### src/rtl/laser500_pkg.sv
// Shared constants, request struct, FSM states and address mapping for the
// laser500 RAM upload path.
package laser500_pkg;

  localparam logic [7:0]  UPL_IDX_RAM     = 8'd0;
  localparam logic [7:0]  UPL_IDX_PRG     = 8'd1;
  localparam logic [7:0]  UPL_FILL        = 8'hFF;
  localparam logic [24:0] BASIC_BASE_ADDR = 25'h8995;

  typedef enum logic [1:0] {IDLE, ISSUE, WAITQ, CAPTURE} upl_state_t;

  typedef struct packed {
    logic [24:0] addr;
    logic [7:0]  idx;
  } upl_req_t;

  // BASIC uploads are offset into the program area; callers truncate to ADDR_W.
  function automatic logic [24:0] upl_map_addr(input logic [7:0]  index,
                                               input logic [24:0] addr,
                                               input logic [24:0] base = BASIC_BASE_ADDR);
    return (index == UPL_IDX_PRG) ? addr + base : addr;
  endfunction

  function automatic logic upl_idx_ok(input logic [7:0] index);
    return (index == UPL_IDX_RAM) || (index == UPL_IDX_PRG);
  endfunction

endpackage

### src/rtl/ram_uploader_if.sv
// Host ioctl upload handshake plus the RAM read port driven by the uploader.
interface ram_uploader_if #(parameter int ADDR_W = 18);
  logic              ioctl_upload;
  logic              ioctl_rd;
  logic [24:0]       ioctl_addr;
  logic [7:0]        ioctl_index;
  logic [7:0]        ioctl_din;
  logic              ioctl_wait;
  logic [ADDR_W-1:0] mem_addr;
  logic              mem_rd;
  logic [7:0]        mem_q;

  modport slave (
    input  ioctl_upload, ioctl_rd, ioctl_addr, ioctl_index, mem_q,
    output ioctl_din, ioctl_wait, mem_addr, mem_rd
  );

  modport master (
    output ioctl_upload, ioctl_rd, ioctl_addr, ioctl_index, mem_q,
    input  ioctl_din, ioctl_wait, mem_addr, mem_rd
  );
endinterface

### src/rtl/ram_uploader.sv
// Serves host upload reads from system RAM (index 0 raw, index 1 BASIC area).
// Define UPLOAD_CHECKSUM_EN to keep a running mod-256 sum of delivered bytes.
module ram_uploader
  import laser500_pkg::*;
#(
  parameter int          ADDR_W     = 18,
  parameter int          RD_LATENCY = 1,
  parameter logic [24:0] BASIC_BASE = BASIC_BASE_ADDR
) (
  input  logic           clk,
  input  logic           reset,
  ram_uploader_if.slave  bus,
  output logic           upl_active,
  output logic [7:0]     chksum
);

  upl_state_t state;
  upl_req_t   pend, req;
  logic       pend_vld, req_vld;
  logic [1:0] lat_cnt;

  // A queued request takes precedence over a fresh strobe.
  assign req_vld = pend_vld | bus.ioctl_rd;
  assign req     = pend_vld ? pend : upl_req_t'{addr: bus.ioctl_addr, idx: bus.ioctl_index};

  always_ff @(posedge clk) begin
    if (reset) begin
      state          <= IDLE;
      pend           <= '0;
      pend_vld       <= 1'b0;
      lat_cnt        <= '0;
      upl_active     <= 1'b0;
      bus.ioctl_din  <= 8'h00;
      bus.ioctl_wait <= 1'b0;
      bus.mem_rd     <= 1'b0;
      bus.mem_addr   <= '0;
    end else begin
      upl_active <= bus.ioctl_upload;
      bus.mem_rd <= 1'b0;
      if (!bus.ioctl_upload) begin
        state          <= IDLE;
        bus.ioctl_wait <= 1'b0;
        pend_vld       <= 1'b0;
      end else begin
        case (state)
          IDLE: begin
            bus.ioctl_wait <= req_vld;
            pend_vld       <= 1'b0;
            if (req_vld) begin
              if (upl_idx_ok(req.idx)) begin
                state        <= ISSUE;
                bus.mem_rd   <= 1'b1;
                bus.mem_addr <= ADDR_W'(upl_map_addr(req.idx, req.addr, BASIC_BASE));
              end else begin
                bus.ioctl_din <= UPL_FILL;
              end
            end
          end
          ISSUE: begin
            lat_cnt <= 2'(RD_LATENCY - 1);
            state   <= (RD_LATENCY == 1) ? CAPTURE : WAITQ;
          end
          WAITQ: begin
            lat_cnt <= lat_cnt - 2'd1;
            if (lat_cnt == 2'd1) state <= CAPTURE;
          end
          CAPTURE: begin
            bus.ioctl_din  <= bus.mem_q;
            bus.ioctl_wait <= 1'b0;
            state          <= IDLE;
          end
          default: state <= IDLE;
        endcase
        // Strobes that can't be taken now queue one deep; a later one overwrites.
        if (bus.ioctl_rd && (state != IDLE || pend_vld)) begin
          pend     <= upl_req_t'{addr: bus.ioctl_addr, idx: bus.ioctl_index};
          pend_vld <= 1'b1;
        end
      end
    end
  end

`ifdef UPLOAD_CHECKSUM_EN
  logic [7:0] sum_q;
  logic       upl_rise, ld_cap, ld_fill;

  assign upl_rise = bus.ioctl_upload & ~upl_active;
  assign ld_cap   = bus.ioctl_upload && (state == CAPTURE);
  assign ld_fill  = bus.ioctl_upload && (state == IDLE) && req_vld && !upl_idx_ok(req.idx);

  always_ff @(posedge clk) begin
    if (reset)         sum_q <= 8'h00;
    else if (upl_rise) sum_q <= ld_fill ? UPL_FILL : 8'h00;
    else if (ld_cap)   sum_q <= sum_q + bus.mem_q;
    else if (ld_fill)  sum_q <= sum_q + UPL_FILL;
  end

  assign chksum = sum_q;
`else
  assign chksum = 8'h00;
`endif

endmodule

### src/flat_wrapper.sv
// flat-port wrapper written by rule: the top's interface ports become plain ports
module ram_uploader_flat import laser500_pkg::*;
#(
  parameter int          ADDR_W     = 18,
  parameter int          RD_LATENCY = 1,
  parameter logic [24:0] BASIC_BASE = BASIC_BASE_ADDR
)
  (clk, reset, upl_active, chksum, bus_ioctl_upload, bus_ioctl_rd, bus_ioctl_addr, bus_ioctl_index, bus_mem_q, bus_ioctl_din, bus_ioctl_wait, bus_mem_addr, bus_mem_rd);
  ram_uploader_if #(.ADDR_W(ADDR_W)) bus_i ();
  input  logic clk;
  input  logic reset;
  output logic upl_active;
  output logic [7:0] chksum;
  input wire logic [$bits(bus_i.ioctl_upload)-1:0] bus_ioctl_upload;
  input wire logic [$bits(bus_i.ioctl_rd)-1:0] bus_ioctl_rd;
  input wire logic [$bits(bus_i.ioctl_addr)-1:0] bus_ioctl_addr;
  input wire logic [$bits(bus_i.ioctl_index)-1:0] bus_ioctl_index;
  input wire logic [$bits(bus_i.mem_q)-1:0] bus_mem_q;
  output wire logic [$bits(bus_i.ioctl_din)-1:0] bus_ioctl_din;
  output wire logic [$bits(bus_i.ioctl_wait)-1:0] bus_ioctl_wait;
  output wire logic [$bits(bus_i.mem_addr)-1:0] bus_mem_addr;
  output wire logic [$bits(bus_i.mem_rd)-1:0] bus_mem_rd;
  assign bus_i.ioctl_upload = bus_ioctl_upload;
  assign bus_i.ioctl_rd = bus_ioctl_rd;
  assign bus_i.ioctl_addr = bus_ioctl_addr;
  assign bus_i.ioctl_index = bus_ioctl_index;
  assign bus_i.mem_q = bus_mem_q;
  assign bus_ioctl_din = bus_i.ioctl_din;
  assign bus_ioctl_wait = bus_i.ioctl_wait;
  assign bus_mem_addr = bus_i.mem_addr;
  assign bus_mem_rd = bus_i.mem_rd;
  ram_uploader #(.ADDR_W(ADDR_W), .RD_LATENCY(RD_LATENCY), .BASIC_BASE(BASIC_BASE)) u_core (.clk(clk), .reset(reset), .bus(bus_i), .upl_active(upl_active), .chksum(chksum));
endmodule
### config.mk
export PLATFORM = asap7
export DESIGN_NAME = ram_uploader_flat
export DESIGN_NICKNAME = d
export VERILOG_FILES = /design/src/rtl/laser500_pkg.sv /design/src/rtl/ram_uploader_if.sv /design/src/rtl/ram_uploader.sv /design/src/flat_wrapper.sv
export SDC_FILE = /design/constraint.sdc
export NUM_CORES = 1
export LEC_CHECK = 0
export BUFFER_PORTS_ARGS = -buffer_cell BUFx4_ASAP7_75t_R
export CORE_MARGIN = 1
export CORE_UTILIZATION = 45
export CORNER = BC
export DETAILED_ROUTE_END_ITERATION = 6
export GPL_TIMING_DRIVEN = 0
export PLACE_DENSITY = 0.69
export RECOVER_POWER = 100
export SYNTH_ARGS = -nofsm -noshare
export SYNTH_HDL_FRONTEND = slang
export SYNTH_SLANG_ARGS = --single-unit
export TNS_END_PERCENT = 50
### constraint.sdc
# times in ps, capacitances in fF
create_clock -name clk -period 310 [get_ports clk]
set_input_delay 31 -clock clk [delete_from_list [all_inputs] [get_ports clk]]
set_output_delay 31 -clock clk [all_outputs]
set_load 1 [all_outputs]
Yosys cells after proc, flatten, opt, wreduce, memory -nomap -nowiden --
Cells that the tools add are included.
Word-level totals: word-level logic and storage cells 55, input port bits 45, register bits 60, output and inout port bits 37
Operators by class: add/subtract/negate cells 2, multiplexer cells 14, reduce and logical (&&, ||, !) cells 16, equal/unequal tests 9, bitwise operators 4
Operator list (count):
- 2-to-1 mux 26 bit | 1
- adder 18 x 16 -> 18 bit (second input constant) | 1
- 2-to-1 mux 18 bit | 1
- 2-to-1 mux 8 bit | 2
- one-hot mux 8 bit (2 select lines) | 1
- == test 8 x 1 -> 1 bit (second input constant) | 1
- logical NOT 8 bit | 1
- one-hot mux 2 bit (4 select lines) | 1
- AND reduction 4 bit | 2
- nonzero test 2 bit | 4
- 2-to-1 mux 2 bit | 3
- inequality test 2 x 1 -> 1 bit (second input constant) | 3
- == test 2 x 1 -> 1 bit (second input constant) | 2
- == test 2 bit (second input constant) | 2
- one-hot mux 2 bit (2 select lines) | 1
- AND reduction 2 bit | 2
- OR reduction 4 bit | 1
- 2-to-1 mux 1 bit | 3
- NOT 1 bit | 3
- AND reduction 3 bit | 1
- logical NOT 2 bit | 1
- logical OR 1 bit | 2
- inequality test 2 bit (second input constant) | 1
- one-hot mux 1 bit (2 select lines) | 1
- 4 further kinds | 4

Logic depth before layout (Yosys ltp) --
Gate-level depths: netlist of run 1.
depth in word-level cells 6, depth in mapped cells 9, depth with buffers taken out 7

Worst setup path after synthesis of run 1 --
No wires, ideal clock.
path kind register to register, from register u_core.pend_vld, to register u_core.bus.mem_addr[17] (netlist name), arrival time 209.0 ps, clock period less this slack 224.1 ps, cell stages (with the launch flop) 10, setup slack 85.9 ps, path through DFFHQNx1 -> INVx4 -> BUFx4f -> BUFx3 -> BUFx3 -> NAND2x1 -> OA21x2 -> AND3x1 -> AND3x1 -> OA31x2
On the way: cells in the longest elaborated chain, start to end 4
RTL lines:
- start, declared | RTL line ram_uploader.sv:19 | logic pend_vld, req_vld;
- start signal, assigned | RTL line ram_uploader.sv:30 | pend_vld <= 1'b0;
- start signal, assigned | RTL line ram_uploader.sv:43 | pend_vld <= 1'b0;
- start signal, assigned | RTL line ram_uploader.sv:48 | pend_vld <= 1'b0;
- branches (longest 4 deep; another with adder 18 x 16 -> 18 bit)
Parallel ways; which one is timed is not known. A chain may end at the register's enable or synchronous reset.

Worst setup path after layout of run 1 --
from register u_core.pend_vld, to register u_core.bus.mem_addr[14] (netlist name)
On the way: cells in the longest elaborated chain, start to end 4
RTL lines:
- branches (longest 4 deep; another with adder 18 x 16 -> 18 bit)
Parallel ways; which one is timed is not known.

==> impl_metrics.env, run 1 <==
export IMPL_cp_startpoint="u_core.pend_vld"
export IMPL_synthDominantCellAreaShare_pct=35.48
export IMPL_drc=0
export IMPL_die_x_um=12.47
export IMPL_register_area_sq_um=17.50
export IMPL_insertion_delay_ps=45
export IMPL_finalMaxSlewViolations=0
export IMPL_ir_worst_vdd_mv=3.614
export IMPL_grt_max_degree=11
export IMPL_reg2reg_from="u_core.pend_vld"
export IMPL_dp_hpwl_um=784
export IMPL_power_density_nw_per_um2=9530
export IMPL_start_util_pct=46.11
export IMPL_holdBufCountCts=0
export IMPL_slew_headroom_pct=84.08
export IMPL_skew_ps=3.804
export IMPL_ys_async_sr_fraction_pct=0
export IMPL_multiInputGateArea_sq_um=26.75
export IMPL_power_leakage_nw=40.40
export IMPL_cts_buffer_depth=2
export IMPL_numCtsBuffers=9
export IMPL_r2r_cells=9
export IMPL_status="finished clean"
export IMPL_first_pass_iters=4
export IMPL_synthFlopType="DFFHQNx1"
export IMPL_ys_top_cells_by_area="DFFHQNx1 35%, OA211x2 10%, NAND2x1 9.2%"
export IMPL_synth_avg_cell_area_sq_um=0.1236
export IMPL_dieArea_sq_um=155.4
export IMPL_finalCritPeriodShare_pct=85.05
export IMPL_finalHoldViolations=0
export IMPL_drt_wl_total_um=1007
export IMPL_rsz0062_at_grt="no"
export IMPL_routabilityCongestion=0.5179
export IMPL_viasPerCell=6.568
export IMPL_dieHeight_um=12.47
export IMPL_end_kind="register"
export IMPL_cts_setup_buffers=0
export IMPL_final_cell_mix="65 x BUFx4, 60 x DFFHQNx1, 55 x INVx1"
export IMPL_h_tree_depth=3
export IMPL_cts_repair_resized=0
export IMPL_crit_end="u_core.bus.mem_addr[14]"
export IMPL_setup_tns_ps=0
export IMPL_synth_area_sq_um=49.31
export IMPL_drive_gt1_share_pct=43.12
export IMPL_clkTransAtPathRegs_ps=22
export IMPL_core_area_sq_um=106.9
export IMPL_setup_violations=0
export IMPL_finalWorstPathRequiredPeriod_ps=263.7
export IMPL_wire_per_inst_um=1.789
export IMPL_drtIter0Drc=106
export IMPL_io_pins=82
export IMPL_path_class="reg2reg"
export IMPL_nets=527
export IMPL_cts_tree="built"
export IMPL_synth_distinct_cells=37
export IMPL_cp_required_ps=348
export IMPL_diodes=0
export IMPL_fmaxAchievable_mhz=3793
export IMPL_arrival_ps=301
export IMPL_ff2ff_setup_slack_ps=46
export IMPL_start_kind="register"
export IMPL_fillers=644
export IMPL_ys_seq_area_share_pct=35.48
export IMPL_timing_rr_end="u_core.bus.mem_addr[14]"
export IMPL_ant_nets=0
export IMPL_cts_sinks=60
export IMPL_grt_overflow=0
export IMPL_yosys_warnings=1
export IMPL_grt_pass1_vias=3538
export IMPL_grt_pass1_wl_um=1638
export IMPL_final_common_cell="BUFx4"
export IMPL_path_max_fanout=10
export IMPL_min_from="bus_ioctl_upload"
export IMPL_port_buffers=65
export IMPL_rows=38
export IMPL_ys_ff_latch=60
export IMPL_hp_class="in2reg"
export IMPL_tightest_slew_ps=50.96
export IMPL_syn_inst=399
export IMPL_syn_to_final_growth_pct=21.14
export IMPL_synth_top_area_cell="DFFHQNx1"
export IMPL_p_total_uw=569.3
export IMPL_clock_root_buffer="BUFx2"
export IMPL_max_cap_violations=0
export IMPL_vias=3698
export IMPL_grt_total_usage_pct=8.301
Yosys cell counts, types with 2 or more instances:
cell type / number
NOR3x1: 3
BUFx2: 25
XOR2x2: 2
OA31x2: 2
AND3x1: 15
OR2x2: 6
OAI21x1: 7
OR3x1: 6
DFFHQNx1: 60
BUFx3: 5
AND2x2: 11
AOI21x1: 8
OR2x4: 2
AO221x1: 10
AND4x1: 6
AO21x1: 26
AOI211x1: 2
AO32x1: 2
INVx1: 55
NOR2x1: 11
AO22x1: 2
OA21x2: 14
NAND2x1: 52
XNOR2x2: 12
OA211x2: 43
power by group:
part / internal, mW / switching, mW / total [mW]
clock: 0.0952 / 0.104 / 0.199
sequential: 0.293 / 0.00175 / 0.295
combinational: 0.0425 / 0.0325 / 0.0751
through the flow:
stage | area [sq um] | std cells | setup WS [ps] | util, % | hold WS, ps
2_1_floorplan | 49.62 | 406 | 85.85 | - | 36.97
3_3_place_gp | 58.47 | 547 | 71.67 | 54.68 | 46.77
3_5_place_dp | 58.47 | 547 | 69.68 | 54.68 | 46.23
4_1_cts | 59.92 | 563 | 72.53 | 56.04 | 2.817
5_1_grt | 59.73 | 563 | 37.32 | 55.86 | 1.074
6_report | 59.73 | 563 | 46.34 | 55.86 | 3.835
worst max-delay path, cell delays in order, from the launching register on:
cell and delay, ps:
DFFHQNx1 47, INVx4 13, BUFx2 28, BUFx2 32, BUFx2 33, BUFx2 34
NAND2x1 13, OAI21x1 10, AND3x1 21, OA31x2 20
routing by layer:
layer | routed length, um | GRT usage [%]
M3 | 441 | 14.96
M4 | 97 | 2.618
M5 | 39 | 3.140
M7 | 0 | 0
M2 | 429 | 20.23
M6 | 0 | 0
how the worst min path moves through the flow:
stage	cells after the start	endpoint	slack [ps]
2_1_floorplan	2	u_core.bus.ioctl_din[0]	37
3_3_place_gp	2	u_core.bus.mem_addr[4]	47
3_5_place_dp	2	u_core.bus.mem_addr[4]	46
4_1_cts	2	u_core.state[1]	3
5_1_grt	2	u_core.state[1]	1
6_report	2	u_core.state[1]	4
flip-flops by register name (all words and copies together), names as in the netlist:
name	flops
u_core.bus.ioctl_din	8
u_core.bus.ioctl_wait	1
u_core.bus.mem_addr	18
u_core.bus.mem_rd	1
u_core.lat_cnt	2
u_core.pend	26
u_core.pend_vld	1
u_core.state	2
u_core.upl_active	1
area by class of cell:
class | count | share of cell area, %
Clock buffer | 16 | 2.441
Multi-Input combinational cell | 250 | 44.79
Timing Repair Buffer | 65 | 11.11
Sequential cell | 60 | 29.29
Buffer | 32 | 3.905
Tap cell | 76 | 3.710
Tie cell | 8 | 0.5858
Inverter | 56 | 4.174
kinds of logic (layout without fill, tap and decap cells):
group | count (synthesis) | count (layout) | synth area share (%)
other cells | 1 | 8 | 0.08870
xor+xnor | 15 | 15 | 4.908
fa+ha+maj | 1 | 1 | 0.2661
compound gates | 118 | 118 | 27.44
buf+inv | 88 | 169 | 10.17
simple gates | 116 | 116 | 21.64
flops | 60 | 60 | 35.48
No activity file was read; power rests on OpenSTA's default activity.
==> inputs of run 2 (changes only) <==
==> constraint.sdc (replaced) <==
# times in ps, capacitances in fF
create_clock -name clk -period 295 [get_ports clk]
set_input_delay 29.5 -clock clk [delete_from_list [all_inputs] [get_ports clk]]
set_output_delay 29.5 -clock clk [all_outputs]
set_load 1 [all_outputs]
==> run 2 against run 1 <==
Compared with the run above:
- core utilization up 0.11 points
- die area unchanged
- power increased by 5.0%
- global-route usage is the same
- sequential power increased by 5%
- combinational power grew 5.5%
- setup slack worse by 6.1 ps
- non-clock buffer count grew 1
- via count is 1.4% lower
- highest routed layer unchanged
==> impl_metrics.env, run 2 (synthesized netlist as in run 1, its figures left out) <==
export IMPL_drt_wl_total_um=1000
export IMPL_die_x_um=12.47
export IMPL_drc=0
export IMPL_grt_overflow=0
export IMPL_diodes=0
export IMPL_vias=3646
export IMPL_routabilityCongestion=0.5179
export IMPL_grt_total_usage_pct=8.301
export IMPL_crit_buf_inv=5
export IMPL_final_common_cell="BUFx4"
export IMPL_skew_ps=3.473
export IMPL_h_tree_depth=3
export IMPL_timing_rr_end="u_core.bus.mem_addr[14]"
export IMPL_dieArea_sq_um=155.4
export IMPL_cts_tree="built"
export IMPL_finalNonFillerCells=564
export IMPL_insertion_delay_ps=44
export IMPL_crit_top_cell="BUFx2"
export IMPL_core_area_sq_um=106.9
export IMPL_fin_area_sq_um=59.85
export IMPL_rsz0062_at_grt="no"
export IMPL_slew_headroom_pct=84.11
export IMPL_hp_class="in2reg"
export IMPL_power_leakage_nw=40.52
export IMPL_crit_path_max_incr_delay_ps=47
export IMPL_cp_slowest_cell="DFFHQNx1"
export IMPL_clkTransAtPathRegs_ps=22
export IMPL_first_pass_iters=3
export IMPL_crit_end="u_core.bus.mem_addr[14]"
export IMPL_tightest_slew_ps=50.85
export IMPL_grt_pass1_vias=3538
export IMPL_clock_root_buffer="BUFx2"
export IMPL_min_from="reset"
export IMPL_fillers=645
export IMPL_finalMaxSlewViolations=0
export IMPL_place_area_sq_um=58.47
export IMPL_path_max_fanout=10
export IMPL_reg2reg_from="u_core.pend_vld"
export IMPL_syn_to_final_growth_pct=21.38
export IMPL_status="finished clean"
export IMPL_rows=38
export IMPL_cp_required_ps=332
export IMPL_finalCritPeriodShare_pct=86.37
export IMPL_post_place_cells=547
export IMPL_largest_reg_flops=26
export IMPL_hold_path_depth=3
export IMPL_nets=528
export IMPL_dp_hpwl_um=784
export IMPL_drtIter0Drc=115
export IMPL_ff2ff_setup_slack_ps=40
export IMPL_path_depth=9
export IMPL_port_buffers=65
export IMPL_ir_worst_vdd_mv=3.796
export IMPL_cts_sinks=60
export IMPL_path_cells="INVx4, BUFx4f, BUFx2, BUFx2, BUFx2, NAND2x1, OAI21x1, AND3x1, OA31x2"
export IMPL_setup_tns_ps=0
export IMPL_arrival_ps=292
export IMPL_path_class="reg2reg"
export IMPL_grt_pass1_wl_um=1638
export IMPL_cts_buffer_depth=2
export IMPL_wire_per_inst_um=1.773
export IMPL_setup_violations=0
export IMPL_final_cell_mix="65 x BUFx4, 60 x DFFHQNx1, 55 x INVx1"
export IMPL_grt_max_degree=11
export IMPL_cts_setup_buffers=0
export IMPL_cts_repair_resized=0
export IMPL_critPathTopFamily="buffers and inverters"
export IMPL_max_cap_violations=0
export IMPL_cp_startpoint="u_core.pend_vld"
export IMPL_holdBufCountCts=0
export IMPL_drive_gt1_share_pct=43.24
export IMPL_numCtsBuffers=9
export IMPL_io_pins=82
export IMPL_power_density_nw_per_um2=9989
export IMPL_r2r_cells=9
export IMPL_finalWorstPathRequiredPeriod_ps=254.8
export IMPL_reg_top3="u_core.pend: 26 flops, u_core.bus.mem_addr: 18 flops, u_core.bus.ioctl_din: 8 flops"
export IMPL_fmaxAchievable_mhz=3925
export IMPL_top_register="u_core.pend"
export IMPL_viasPerCell=6.465
export IMPL_end_kind="register"
export IMPL_ant_nets=0
export IMPL_start_util_pct=46.11
export IMPL_start_kind="register"
export IMPL_dieHeight_um=12.47
export IMPL_finalHoldViolations=0
==> run 2: per-layer routing <==
metal  vias to the layer above  wire [um]  track usage [%]
M4                          38         89            2.618
M2                        1931        429            20.23
M5                           0         40            3.140
M1                        1509          -                -
M6                           0          0                0
M3                         168        441            14.96
M7                           -          0                0
==> run 2: report_power, final <==
group | total, mW | switching, mW | leakage, nW | internal (mW)
combinational | 0.0792 | 0.0343 | 29.6 | 0.0449
sequential | 0.310 | 0.00184 | 9.86 | 0.308
clock | 0.208 | 0.108 | 1.01 | 0.100
total | 0.598 | 0.145 | 40.5 | 0.453
==> run 2: per-stage QoR <==
step | util [%] | power (mW) | hold slack, ps | worst slack [ps]
final | 55.97 | 0.5978 | 8.337 | 40.21
after global routing | 55.97 | 0.6144 | 5.474 | 33.02
after CTS | 56.04 | 0.6002 | 1.317 | 57.53
after detailed placement | 54.68 | 0.4016 | 46.23 | 54.68
after global placement | 54.68 | 0.4013 | 46.77 | 56.67
after floorplan | - | 0.3689 | 35.47 | 70.85
==> run 2: worst min path at each step <==
stage | endpoint | slack (ps)
2_1_floorplan | u_core.bus.ioctl_din[0] | 35
3_3_place_gp | u_core.bus.mem_addr[4] | 47
3_5_place_dp | u_core.bus.mem_addr[4] | 46
4_1_cts | u_core.state[1] | 1
5_1_grt | u_core.pend[24] | 5
6_report | u_core.bus.ioctl_din[0] | 8
==> run 2: layout make-up <==
type	count	area, sq um	share of cell area [%]
plain buffers	32	2.377	3.971
clock buffers	16	1.458	2.436
inverters	56	2.493	4.166
multi-input cells	250	26.75	44.70
flip-flops and latches	60	17.50	29.23
well taps	76	2.216	3.703
tie cells	8	0.3499	0.5847
repair buffers	66	6.707	11.21
==> run 2: worst register-to-register path, stage delays in order (launching register included) <==
cell,delay (ps)
DFFHQNx1,47
INVx4,14
BUFx4f,22
BUFx2,31
BUFx2,34
BUFx2,35
NAND2x1,15
OAI21x1,10
AND3x1,21
OA31x2,20
==> inputs of run 3 (changes only) <==
--- a/config.mk
+++ b/config.mk
@@ -11,7 +11,7 @@
 export CORNER = BC
 export DETAILED_ROUTE_END_ITERATION = 6
 export GPL_TIMING_DRIVEN = 0
-export PLACE_DENSITY = 0.69
+export PLACE_DENSITY = 0.72
 export RECOVER_POWER = 100
 export SYNTH_ARGS = -nofsm -noshare
 export SYNTH_HDL_FRONTEND = slang
==> constraint.sdc (replaced) <==
# times in ps, capacitances in fF
create_clock -name clk -period 220 [get_ports clk]
set_input_delay 22 -clock clk [delete_from_list [all_inputs] [get_ports clk]]
set_output_delay 22 -clock clk [all_outputs]
set_load 1 [all_outputs]
==> run 3 against run 2 <==
Compared with the run above:
- the flow now finishes with violations (negative setup slack)
- core utilization up 3.1 points
- cell count grew 5.0%
- maximum frequency grew 13%
- hold slack lost 6.6 ps
- clock skew grew 0.59 ps
- sequential power increased by 34%
- non-clock buffer count up 29
- critical path type unchanged
- critical endpoint is now u_core.bus.mem_addr[13]
==> impl_metrics.env, run 3 (synthesized netlist as in run 1, its figures left out) <==
export IMPL_status="finished, violations left"
export IMPL_violations="negative setup slack"
export IMPL_dieHeight_um=12.47
export IMPL_drive_gt1_share_pct=48.45
export IMPL_setup_violations=8
export IMPL_grt_max_degree=11
export IMPL_grt_pass1_wl_um=1596
export IMPL_wire_per_inst_um=1.699
export IMPL_fillers=572
export IMPL_grt_overflow=0
export IMPL_arrival_ps=269
export IMPL_final_cell_mix="65 x BUFx4, 60 x DFFHQNx1, 55 x INVx1"
export IMPL_dp_hpwl_um=765.2
export IMPL_tightest_slew_ps=47.03
export IMPL_clkTransAtPathRegs_ps=23
export IMPL_reg_top3="u_core.pend: 26 flops, u_core.bus.mem_addr: 18 flops, u_core.bus.ioctl_din: 8 flops"
export IMPL_drtIter0Drc=95
export IMPL_min_from="bus_ioctl_addr[10]"
export IMPL_finalWorstPathRequiredPeriod_ps=225.6
export IMPL_cts_tree="built"
export IMPL_rsz0062_at_grt="yes"
export IMPL_end_kind="register"
export IMPL_diodes=0
export IMPL_port_buffers=65
export IMPL_post_place_ws_ps=-16.98
export IMPL_die_x_um=12.47
export IMPL_numCtsBuffers=9
export IMPL_crit_buf_inv=3
export IMPL_clock_root_buffer="BUFx2"
export IMPL_p_total_uw=780.9
export IMPL_rows=38
export IMPL_cts_buffer_depth=2
export IMPL_finalCritPeriodShare_pct=102.5
export IMPL_h_tree_depth=3
export IMPL_dr_wl_m3_um=462
export IMPL_power_leakage_nw=44.62
export IMPL_insertion_delay_ps=45
export IMPL_routabilityCongestion=0.5314
export IMPL_hp_class="in2reg"
export IMPL_path_class="reg2reg"
export IMPL_io_pins=82
export IMPL_start_util_pct=46.11
export IMPL_drt_wl_total_um=1006
export IMPL_dieArea_sq_um=155.4
export IMPL_slew_headroom_pct=85.30
export IMPL_final_util_pct=59.12
export IMPL_m2_length_um=419
export IMPL_drc=0
export IMPL_reg2reg_from="u_core.pend_vld"
export IMPL_core_area_sq_um=106.9
export IMPL_crit_path_max_incr_delay_ps=51
export IMPL_max_cap_violations=0
export IMPL_worst_slack_ps=-5.599
export IMPL_cp_slowest_cell="DFFHQNx1"
export IMPL_viasPerCell=6.377
export IMPL_power_density_nw_per_um2=12350
export IMPL_cts_sinks=60
export IMPL_finalHoldViolations=0
export IMPL_nets=557
export IMPL_cp_required_ps=263
export IMPL_path_cells="INVx4, BUFx12f, BUFx6f, AO21x2, OA211x2, OA211x2, XOR2x1, OA211x2"
export IMPL_critPathTopFamily="compound AO/OA/AOI/OAI gates"
export IMPL_m4_length_um=87
export IMPL_fin_worst_hold_slack_ps=1.766
export IMPL_start_kind="register"
export IMPL_ir_worst_vdd_mv=4.655
export IMPL_final_common_cell="BUFx4"
export IMPL_path_max_fanout=7
export IMPL_cp_startpoint="u_core.pend_vld"
export IMPL_vias=3775
export IMPL_finalMaxSlewViolations=0
export IMPL_crit_top_cell="OA211x2"
export IMPL_syn_to_final_growth_pct=28.21
export IMPL_largest_reg_flops=26
export IMPL_grt_pass1_vias=3433
export IMPL_top_register="u_core.pend"
export IMPL_ant_nets=0
export IMPL_skew_ps=4.064
export IMPL_fmaxAchievable_mhz=4433
export IMPL_first_pass_iters=4
export IMPL_grt_total_usage_pct=8.067
==> run 3: per-layer routing <==
| layer | up-vias | part of all wire (%) | global-route usage [%] |
|---|---|---|---|
| M1 | 1565 | - | - |
| M2 | 1991 | 42 | 19.22 |
| M3 | 178 | 46 | 15.18 |
| M4 | 41 | 8.6 | 2.435 |
| M5 | 0 | 3.6 | 2.761 |
| M6 | 0 | 0 | 0 |
| M7 | - | 0 | 0 |
==> run 3: repair_timing <==
item | 4_1_cts | 5_1_grt
endpoints found under the hold margin | 1 | 18
gates resized for setup | 16 | 10
setup buffers | 6 | 5
endpoints found under the setup margin | 15 | 27
pin swaps | 8 | 8
hold buffers | 1 | 18
==> run 3: where the power goes <==
| part | leakage, nW | total (mW) | internal, mW | switching, mW |
|---|---|---|---|---|
| sequential | 9.86 | 0.416 | 0.413 | 0.00250 |
| combinational | 34.0 | 0.118 | 0.0695 | 0.0488 |
| clock | 0.788 | 0.247 | 0.100 | 0.146 |
==> run 3: layout make-up <==
class                      count  area [sq um]  share of cell area (%)
clock inverter                 1       0.07290                  0.1153
inverter                      56         2.493                   3.944
tap                           76         2.216                   3.506
tie                            8        0.3499                  0.5535
timing repair buffer          95         9.127                   14.44
multi-input combinational    250         27.19                   43.01
sequential                    60         17.50                   27.68
clock buffer                  14         1.152                   1.822
buffer                        32         3.120                   4.935
==> run 3: worst paths after layout <==
check	endpoint	slack (ps)	cells past startpoint
setup / recovery	u_core.bus.mem_addr[13]	-6	8
hold reg to reg	u_core.bus.mem_addr[4]	47	2
hold / removal	u_core.pend[18]	2	2
setup reg to reg	u_core.bus.mem_addr[13]	-6	8
==> run 3: per-stage QoR <==
| stage | std cells | TNS (ps) | area, sq um |
|---|---|---|---|
| after floorplan | 406 | -8.732 | 49.64 |
| after global placement | 547 | -143.7 | 58.50 |
| after detailed placement | 547 | -160.9 | 58.50 |
| after global routing | 592 | -75.73 | 63.22 |
| final | 592 | -23.37 | 63.22 |
| after CTS | 569 | -18.78 | 61.00 |
==> run 3: worst register-to-register path, stage delays in order, from the launching register on <==
cell and delay [ps]:
DFFHQNx1 51, INVx4 14, BUFx12f 20, BUFx6f 15, AO21x2 20, OA211x2 33
OA211x2 29, XOR2x1 20, OA211x2 22
